===== config.mk =====
export PLATFORM = asap7
export DESIGN_NAME = fp_div_nr
export DESIGN_NICKNAME = d
export VERILOG_FILES = /design/src/rtl/fp_pkg.sv /design/src/rtl/fp_classify.sv /design/src/rtl/fp_div_nr.sv
export SDC_FILE = /design/constraint.sdc
export NUM_CORES = 2
export LEC_CHECK = 0
export ABC_CLOCK_PERIOD_IN_PS = 1960
export BUFFER_PORTS_ARGS = -buffer_cell BUFx2_ASAP7_75t_R
export CAP_MARGIN = 20
export CORE_ASPECT_RATIO = 1.5
export CORE_MARGIN = 1.5
export CORE_UTILIZATION = 66
export CORNER = BC
export DETAILED_ROUTE_END_ITERATION = 10
export PLACE_DENSITY = 0.85
export SETUP_SLACK_MARGIN = 40.0
export SLEW_MARGIN = 20
export SYNTH_ARGS = -nofsm -noshare
export SYNTH_HDL_FRONTEND = slang
export SYNTH_SLANG_ARGS = --single-unit

===== constraint.sdc =====
# times in ps, capacitances in fF
create_clock -name clk -period 1960 [get_ports clk]
set_input_delay 392 -clock clk [delete_from_list [all_inputs] [get_ports clk]]
set_output_delay 392 -clock clk [all_outputs]
set_load 0.5 [all_outputs]

===== src/rtl/fp_pkg.sv =====
// rtl/fp_pkg.sv - shared types, widths and flag indices for the floating-point divider
package fp_pkg;

    function automatic int fp_width(input int exp_w, input int man_w);
        return 1 + exp_w + man_w;
    endfunction

    function automatic int fp_bias(input int exp_w);
        return (1 << (exp_w - 1)) - 1;
    endfunction

    typedef enum logic [1:0] {
        CLS_ZERO,
        CLS_NORMAL,
        CLS_INF,
        CLS_NAN
    } cls_t;

    typedef enum logic [2:0] {
        ST_IDLE,
        ST_SEED,
        ST_ITER,
        ST_MUL,
        ST_NORM,
        ST_DONE
    } state_t;

    localparam int FLAG_INVALID   = 3;
    localparam int FLAG_DIV_ZERO  = 2;
    localparam int FLAG_OVERFLOW  = 1;
    localparam int FLAG_UNDERFLOW = 0;

endpackage


===== src/rtl/fp_classify.sv =====
// rtl/fp_classify.sv - unpack a packed float, flush subnormals, classify it
module fp_classify
    import fp_pkg::*;
#(
    parameter int EXP_W = 8,
    parameter int MAN_W = 23
) (
    input  logic [EXP_W+MAN_W:0] val,
    output logic                 sign,
    output logic [EXP_W-1:0]     exponent,
    output logic [MAN_W-1:0]     mantissa,
    output logic [1:0]           cls
);

    // Subnormals collapse to a signed zero so the divider only ever sees 1.m operands.
    always_comb begin
        sign     = val[EXP_W+MAN_W];
        exponent = val[EXP_W+MAN_W-1:MAN_W];
        mantissa = val[MAN_W-1:0];
        cls      = CLS_NORMAL;
        if (exponent == '0) begin
            mantissa = '0;
            cls      = CLS_ZERO;
        end else if (exponent == '1) begin
            cls = (mantissa == '0) ? CLS_INF : CLS_NAN;
        end
    end

endmodule


===== src/rtl/fp_div_nr.sv =====
// rtl/fp_div_nr.sv - multi-cycle Newton-Raphson reciprocal floating-point divider
module fp_div_nr
    import fp_pkg::*;
#(
    parameter int EXP_W = 8,
    parameter int MAN_W = 23,
    parameter int ITERS = 3,
    parameter int GUARD = 4
) (
    input  logic                 clk,
    input  logic                 rst,
    input  logic                 in_valid,
    output logic                 in_ready,
    input  logic [EXP_W+MAN_W:0] num,
    input  logic [EXP_W+MAN_W:0] den,
    output logic                 out_valid,
    input  logic                 out_ready,
    output logic [EXP_W+MAN_W:0] quo,
    output logic [3:0]           flags
);

    localparam int W    = fp_width(EXP_W, MAN_W);
    localparam int BIAS = fp_bias(EXP_W);
    localparam int EMAX = (1 << EXP_W) - 1;
    localparam int F    = MAN_W + GUARD;     // fraction bits of the fixed-point datapath
    localparam int XW   = F + 2;             // two integer bits: reciprocal lies in (1,2]
    localparam int PW   = 2 * XW;
    localparam int EW   = EXP_W + 2;         // signed exponent with headroom
    localparam logic [XW-1:0] C48  = XW'(((64'd48 << F) + 64'd8) / 64'd17);
    localparam logic [XW-1:0] C32  = XW'(((64'd32 << F) + 64'd8) / 64'd17);
    localparam logic [XW-1:0] TWO  = {2'b10, {F{1'b0}}};
    localparam logic [2:0]    LAST = 3'(ITERS - 1);

    state_t                state, state_nxt;
    logic [2:0]            cnt;
    logic                  n_sign, d_sign, sign_r, special;
    logic [EXP_W-1:0]      n_exp, d_exp;
    logic [MAN_W-1:0]      n_man, d_man, n_man_r, d_man_r;
    logic [1:0]            n_cls, d_cls;
    logic signed [EW-1:0]  exp_base, exp_fin;
    logic [F-1:0]          d_fx;
    logic [XW-1:0]         x, p, mul_a, mul_b, mul_q, dx, two_minus;
    logic [W-1:0]          sp_quo, nq;
    logic [3:0]            sp_flags, nf;
    logic                  hi, grd, stk;
    logic [MAN_W-1:0]      frac;
    logic [MAN_W:0]        man_rnd;

    fp_classify #(.EXP_W(EXP_W), .MAN_W(MAN_W)) u_cls_num (
        .val(num), .sign(n_sign), .exponent(n_exp), .mantissa(n_man), .cls(n_cls)
    );

    fp_classify #(.EXP_W(EXP_W), .MAN_W(MAN_W)) u_cls_den (
        .val(den), .sign(d_sign), .exponent(d_exp), .mantissa(d_man), .cls(d_cls)
    );

    assign in_ready  = (state == ST_IDLE);
    assign out_valid = (state == ST_DONE);
    assign d_fx      = {1'b1, d_man_r, {(GUARD-1){1'b0}}};   // 0.1m, i.e. D in [0.5,1)

    // Special-operand results, resolved in the accept cycle without touching the datapath.
    always_comb begin
        special  = (n_cls != CLS_NORMAL) || (d_cls != CLS_NORMAL);
        sp_quo   = {n_sign ^ d_sign, {(W-1){1'b0}}};
        sp_flags = '0;
        if (n_cls == CLS_NAN || d_cls == CLS_NAN ||
            (n_cls == CLS_ZERO && d_cls == CLS_ZERO) ||
            (n_cls == CLS_INF && d_cls == CLS_INF)) begin
            sp_quo                 = {1'b0, {EXP_W{1'b1}}, 1'b1, {(MAN_W-1){1'b0}}};
            sp_flags[FLAG_INVALID] = 1'b1;
        end else if (n_cls == CLS_INF || d_cls == CLS_ZERO) begin
            sp_quo                  = {n_sign ^ d_sign, {EXP_W{1'b1}}, {MAN_W{1'b0}}};
            sp_flags[FLAG_DIV_ZERO] = (d_cls == CLS_ZERO) && (n_cls == CLS_NORMAL);
        end
    end

    // One shared multiplier: seed slope in SEED, refinement in ITER, num*recip in MUL.
    always_comb begin
        mul_a = '0;
        mul_b = '0;
        case (state)
            ST_SEED: begin mul_a = C32;  mul_b = XW'(d_fx); end
            ST_ITER: begin mul_a = x;    mul_b = two_minus; end
            ST_MUL:  begin mul_a = XW'({1'b1, n_man_r, {GUARD{1'b0}}}); mul_b = x; end
            default: ;
        endcase
    end

    assign mul_q     = XW'((PW'(mul_a) * PW'(mul_b)) >> F);
    assign dx        = XW'((PW'(d_fx) * PW'(x)) >> F);
    assign two_minus = TWO - dx;

    // Normalise num*recip (in [1,4)) by at most one bit, round to nearest-even, range-check.
    always_comb begin
        hi = p[XW-1];
        if (hi) begin
            frac = p[XW-2 -: MAN_W];
            grd  = p[XW-2-MAN_W];
            stk  = |p[XW-3-MAN_W:0];
        end else begin
            frac = p[XW-3 -: MAN_W];
            grd  = p[XW-3-MAN_W];
            stk  = |p[XW-4-MAN_W:0];
        end
        man_rnd = {1'b0, frac} + (MAN_W+1)'(grd & (stk | frac[0]));
        exp_fin = exp_base - EW'(!hi) + EW'(man_rnd[MAN_W]);
        nq      = {sign_r, exp_fin[EXP_W-1:0], man_rnd[MAN_W-1:0]};
        nf      = '0;
        if (int'(exp_fin) >= EMAX) begin
            nq                = {sign_r, {EXP_W{1'b1}}, {MAN_W{1'b0}}};
            nf[FLAG_OVERFLOW] = 1'b1;
        end else if (int'(exp_fin) <= 0) begin
            nq                 = {sign_r, {(W-1){1'b0}}};
            nf[FLAG_UNDERFLOW] = 1'b1;
        end
    end

    // Next-state logic.
    always_comb begin
        state_nxt = state;
        case (state)
            ST_IDLE: if (in_valid) state_nxt = special ? ST_DONE : ST_SEED;
            ST_SEED: state_nxt = ST_ITER;
            ST_ITER: if (cnt == LAST) state_nxt = ST_MUL;
            ST_MUL:  state_nxt = ST_NORM;
            ST_NORM: state_nxt = ST_DONE;
            ST_DONE: if (out_ready) state_nxt = ST_IDLE;
            default: state_nxt = ST_IDLE;
        endcase
    end

    // State register and iteration counter.
    always_ff @(posedge clk or posedge rst) begin
        if (rst) begin
            state <= ST_IDLE;
            cnt   <= '0;
        end else begin
            state <= state_nxt;
            if (state == ST_ITER) cnt <= (cnt == LAST) ? 3'd0 : cnt + 3'd1;
        end
    end

    // Datapath registers; quo/flags only change on a special accept or in NORM.
    always_ff @(posedge clk or posedge rst) begin
        if (rst) begin
            n_man_r  <= '0;
            d_man_r  <= '0;
            sign_r   <= 1'b0;
            exp_base <= '0;
            x        <= '0;
            p        <= '0;
            quo      <= '0;
            flags    <= '0;
        end else begin
            case (state)
                ST_IDLE: if (in_valid) begin
                    n_man_r  <= n_man;
                    d_man_r  <= d_man;
                    sign_r   <= n_sign ^ d_sign;
                    exp_base <= EW'(n_exp) - EW'(d_exp) + EW'(BIAS);
                    if (special) begin
                        quo   <= sp_quo;
                        flags <= sp_flags;
                    end
                end
                ST_SEED: x <= C48 - mul_q;
                ST_ITER: x <= mul_q;
                ST_MUL:  p <= mul_q;
                ST_NORM: begin
                    quo   <= nq;
                    flags <= nf;
                end
                default: ;
            endcase
        end
    end

endmodule

Word-level counts from Yosys, hierarchy flattened:

Cells that the tools add are included.

* register bits: 157
* bits of input ports: 68
* output and inout bits: 38

* add/subtract/negate cells: 8
* multipliers: 2
* magnitude comparators: 2
* equal/unequal tests: 19
* multiplexer cells: 36
* bitwise logic cells: 3
* reductions and logical operators: 23

Operator list (count)
* $pmux 29 s3: 2
* $mux 32: 3
* $mux 31: 3
* $mux 23: 3
* $pmux 32 s2: 1
* $pmux 29 s2: 1
* $sub 29x29->29 const A: 2
* $mul 29x29->56: 1
* $mul 24x29->53: 1
* $logic_not 23->1: 2
* $add 23x1->24: 1
* $pmux 3 s6: 1
* $eq 8x8->1 const B: 2
* $logic_not 8->1: 2
* $mux 3: 5
* $add 10x1->10: 1
* $add 9x8->10 const B: 1
* $ge 10x9->1 const B: 1
* $le 10x1->1 const B: 1
* $mux 1: 10
* $sub 10x1->10: 1
* $eq 3x2->1 const B: 3
* $sub 8x8->9: 1
* $eq 2x2->1 const B: 4
* 22 further kinds: 40

Longest topological paths before layout:

* depth after elaboration: 12
* gate-level depth with buffers: 74

Modules after synthesis:

A second synthesis with hierarchy kept.

* cell total of the unflattened synthesis: 8024
* area total of the unflattened synthesis: 852.259 um^2

Modules (own cells, without submodules)
* fp_div_nr: times used 1, cells an instance 7928, area each 842.228 um^2, sequential area each 59.516 um^2
* fp_classify: times used 2, cells an instance 48, area each 5.016 um^2, sequential area each 0.000 um^2

Worst setup path after synthesis:

No wires, ideal clock.

* path type: reg-to-reg
* start: register x[1]
* end: register x[28]
* library setup time: 14.7 ps
* data arrival time: 1735.3 ps
* data required time: 1945.3 ps
* setup slack: 210.1 ps
* stages on the path, launching flop included: 73
* path buffers: 5
* period minus slack after synthesis: 1749.9 ps
* path through: DFFASRHQNx1 -> BUFx6f -> BUFx2 -> BUFx2 -> BUFx2 -> OR2x2 -> FAx1 -> FAx1 -> INVx1 -> FAx1 -> INVx1 -> FAx1 -> INVx1 -> FAx1 -> INVx1 -> FAx1 -> INVx1 -> FAx1 -> [37 not listed] -> FAx1 -> XNOR2x2 -> NOR2x1 -> INVx1 -> OA21x2 -> OAI21x1 -> NAND2x1 -> AND2x2 -> OA31x2 -> OA21x2 -> XNOR2x2 -> OA211x2 -> AO21x2 -> AO31x2 -> OR5x1 -> AO31x2 -> XNOR2x1 -> OA21x2

* word-level cells in the longest chain between the ends: 6
* elaborated cells on any way between the ends: 7
* classes of those cells: add/sub: 2; mul: 2; mux: 3

Ends and longest elaborated chain
* start: declaration: RTL line fp_div_nr.sv:42 `logic [XW-1:0] x, p, mul_a, mul_b, mul_q, dx, two_minus;`
* start signal: assignment: RTL line fp_div_nr.sv:166 `ST_SEED: x <= C48 - mul_q;`
* start signal: assignment: RTL line fp_div_nr.sv:167 `ST_ITER: x <= mul_q;`
* $mul 24x29->53: RTL line fp_div_nr.sv:90 `assign dx = XW'((PW'(d_fx) * PW'(x)) >> F);`
* $sub 29x29->29: RTL line fp_div_nr.sv:91 `assign two_minus = TWO - dx;`
* $pmux 29 s3: RTL line fp_div_nr.sv:81 `case (state)`
* $mul 29x29->56 *: RTL line fp_div_nr.sv:89 `assign mul_q = XW'((PW'(mul_a) * PW'(mul_b)) >> F);`
* $sub 29x29->29: RTL line fp_div_nr.sv:166
* $pmux 29 s2 *: RTL line fp_div_nr.sv:155 `case (state)`

Mark *: on every way between the ends. The rest lies on a longest branch, timed or not.
A chain may end at the register's enable or synchronous reset.

Final worst setup path:

* start: register x[16]
* end: register x[26]

The elaborated chain is that of the path after synthesis.

==> flow_metrics.env <==
export IMPL_hpwl_um=17180
export IMPL_grt_pass1_vias=62770
export IMPL_cp_max_fo=30
export IMPL_cts_tree="built"
export IMPL_drive_gt1_frac=0.2757
export IMPL_path_class="flip-flop to flip-flop"
export IMPL_top_level_ports=106
export IMPL_yosys_top_cells_count="INVx1, FAx1, AND2x2"
export IMPL_multiInputGateArea_um2=653.8
export IMPL_synthTopCellsByArea="FAx1, INVx1, AND2x2, NOR2x1, DFFASRHQNx1"
export IMPL_maxCapViolations=0
export IMPL_syn_inst=8066
export IMPL_tightestPinTransition_ps=214.1
export IMPL_wl_m4_um=2881
export IMPL_cts_buffers_inserted=17
export IMPL_die_h_um=47.04
export IMPL_hp_class="flip-flop to flip-flop"
export IMPL_synth_seq_cells=157
export IMPL_rows=162
export IMPL_die_x_um=32.36
export IMPL_placed_cells=8412
export IMPL_synth_top_area_frac=0.3091
export IMPL_fin_crit_sh=0.9529
export IMPL_wl_per_cell_um=2.430
export IMPL_clock_latency_ps=57
export IMPL_viasPerCell=7.216
export IMPL_avgSynthCellArea_um2=0.1058
export IMPL_gp_congestion=0.6869
export IMPL_syn_cell_area_um2=853.3
export IMPL_postCtsHoldBufs=0
export IMPL_dp_slack_ps=122.1
export IMPL_seq_area_um2=59.52
export IMPL_clockRootBuffer="BUFx16f"
export IMPL_post_cts_setup_buffers=0
export IMPL_cts_sinks=157
export IMPL_die_area_um2=1522
export IMPL_fillers=6211
export IMPL_synth_top_cell_by_area="FAx1"
export IMPL_clkTransAtPathRegs_ps=12
export IMPL_yosysMostFrequentCell="INVx1"
export IMPL_drc_errors=0
export IMPL_post_route_worst_setup_slack_ps=92.26
export IMPL_overflow=0
export IMPL_wl_m2_um=4255
export IMPL_fmax_mhz=535.4
export IMPL_ys_warn_count=1
export IMPL_grt_usage=0.1657
export IMPL_setup_violations=0
export IMPL_status="finished, final reports clean"
export IMPL_area_growth_pct=1.616
export IMPL_nets=9385
export IMPL_cts_resized=0
export IMPL_dr_first_iter_drc_count=1488
export IMPL_ys_async_sr_fraction=1.000
export IMPL_slowest_delay_ps=84
export IMPL_postRouteAntennaNets=0
export IMPL_grt_pass1_wl_um=32080
export IMPL_wl_m3_um=11790
export IMPL_htree_num_levels=4
export IMPL_grt_max_degree=58
export IMPL_critPathSlowestCell="DFFASRHQNx1"
export IMPL_synth_ff_type="DFFASRHQNx1"
export IMPL_cpMostUsedCell="FAx1"
export IMPL_dr_pass1_iters=5
export IMPL_totalWireLength_um=20520
export IMPL_clockBufferDepth=2
export IMPL_start_util=0.6653
export IMPL_required_ps=1995
export IMPL_fin_crit_ps=1868
export IMPL_io_buffers=105
export IMPL_antenna_cells=0
export IMPL_final_hold_viol_count=0
export IMPL_routed_top_layer="M7"
export IMPL_yosysSeqAreaShare=0.06975
export IMPL_stdcell_count=8444
export IMPL_ys_types=51
export IMPL_placed_cell_area_um2=858.0
export IMPL_core_um2=1283
export IMPL_cp_data_arrival_time_ps=1903
export IMPL_finalMaxSlewViolations=0
export IMPL_fin_tns_setup_ps=0
export IMPL_vias=60940
export IMPL_maxSlewHeadroom=0.3309
export IMPL_crit_path_end_kind="flip-flop"
export IMPL_fin_worst_skew_ps=8.454
export IMPL_crit_path_start_kind="flip-flop"
export IMPL_rsz0062_at_grt="no"
export IMPL_fin_area_um2=867.1
per-stage QoR:
step,hold WS (ps),utilization
after CTS,38.83,0.6761
after detailed placement,38.47,0.6690
final,38.55,0.6761
after global routing,39.56,0.6761
after global placement,37.90,0.6685
after floorplan,36.87,-
final timing paths:
check                        endpoint  depth (start not counted)  slack [ps]   start
setup / recovery                x[26]                         66          92   x[16]
hold / removal                 quo[4]                          1          39  quo[4]
setup reg to reg                x[26]                         66          92   x[16]
hold reg to reg                quo[4]                          1          39  quo[4]
max in group asynchronous  n_man_r[2]                          4        1457     rst
min in group asynchronous     quo[28]                          2         345     rst
flip-flops by register name (all words and copies together) (netlist names):
signal	count
p	29
exp_base	10
n_man_r	23
flags	4
x	29
cnt	3
d_man_r	23
sign_r	1
state	3
quo	32
critical path: cells and delay by family (launching register included):
| kind | cells | cell delay (ps) |
|---|---|---|
| AND/OR/NAND/NOR | 12 | 297 |
| flip-flops | 1 | 84 |
| adder cells (fa/ha/maj) | 19 | 676 |
| XOR/XNOR | 5 | 130 |
| buffers and inverters | 15 | 245 |
| AO/OA/AOI/OAI | 15 | 383 |
kinds of logic (layout without fill, tap and decap cells):
family,after synthesis,after routing,synth area share
other,1,157,0.00005126
flip-flops,157,157,0.06975
AO/OA/AOI/OAI,669,669,0.09177
adder cells (fa/ha/maj),1403,1403,0.3261
AND/OR/NAND/NOR,2391,2391,0.2493
buffers and inverters,2919,2735,0.1640
XOR/XNOR,526,526,0.09895
placed cells by master (no fill, tap or decap), types with 20 or more instances in the layout:
master       count
DFFASRHQNx1    157
OAI22x1         27
XOR2x2         206
AND3x1         100
NAND2x1        173
FAx1          1292
OR4x1           46
BUFx3           85
AND4x1          25
OAI21x1         52
TIEHIx1        157
OA211x2         58
OR2x2          160
XNOR2x2        315
AOI21x1         57
INVx1         2506
AO22x1          54
MAJx2          111
BUFx2          108
OR3x1          115
AO32x1          20
AND2x2         932
NOR2x1         787
AO222x2         21
OA21x2         140
AO21x1         163
per-layer routing:
metal,vias up,global-route usage
M5,24,0.07220
M3,5400,0.3984
M2,34490,0.2871
M1,20080,-
M4,940,0.03933
M6,4,0.0005302
M7,-,0.001300
final cells by class:
type,count,area share
repair buffers,196,0.01882
flip-flops and latches,157,0.06864
inverters,2507,0.1265
well taps,406,0.01365
clock buffers,22,0.009164
clock inverters,10,0.001328
tie cells,157,0.007920
multi-input cells,4989,0.7540
Power is not shown: default switching activity piles up to over one toggle a cycle in this logic, so the estimate is an artifact.
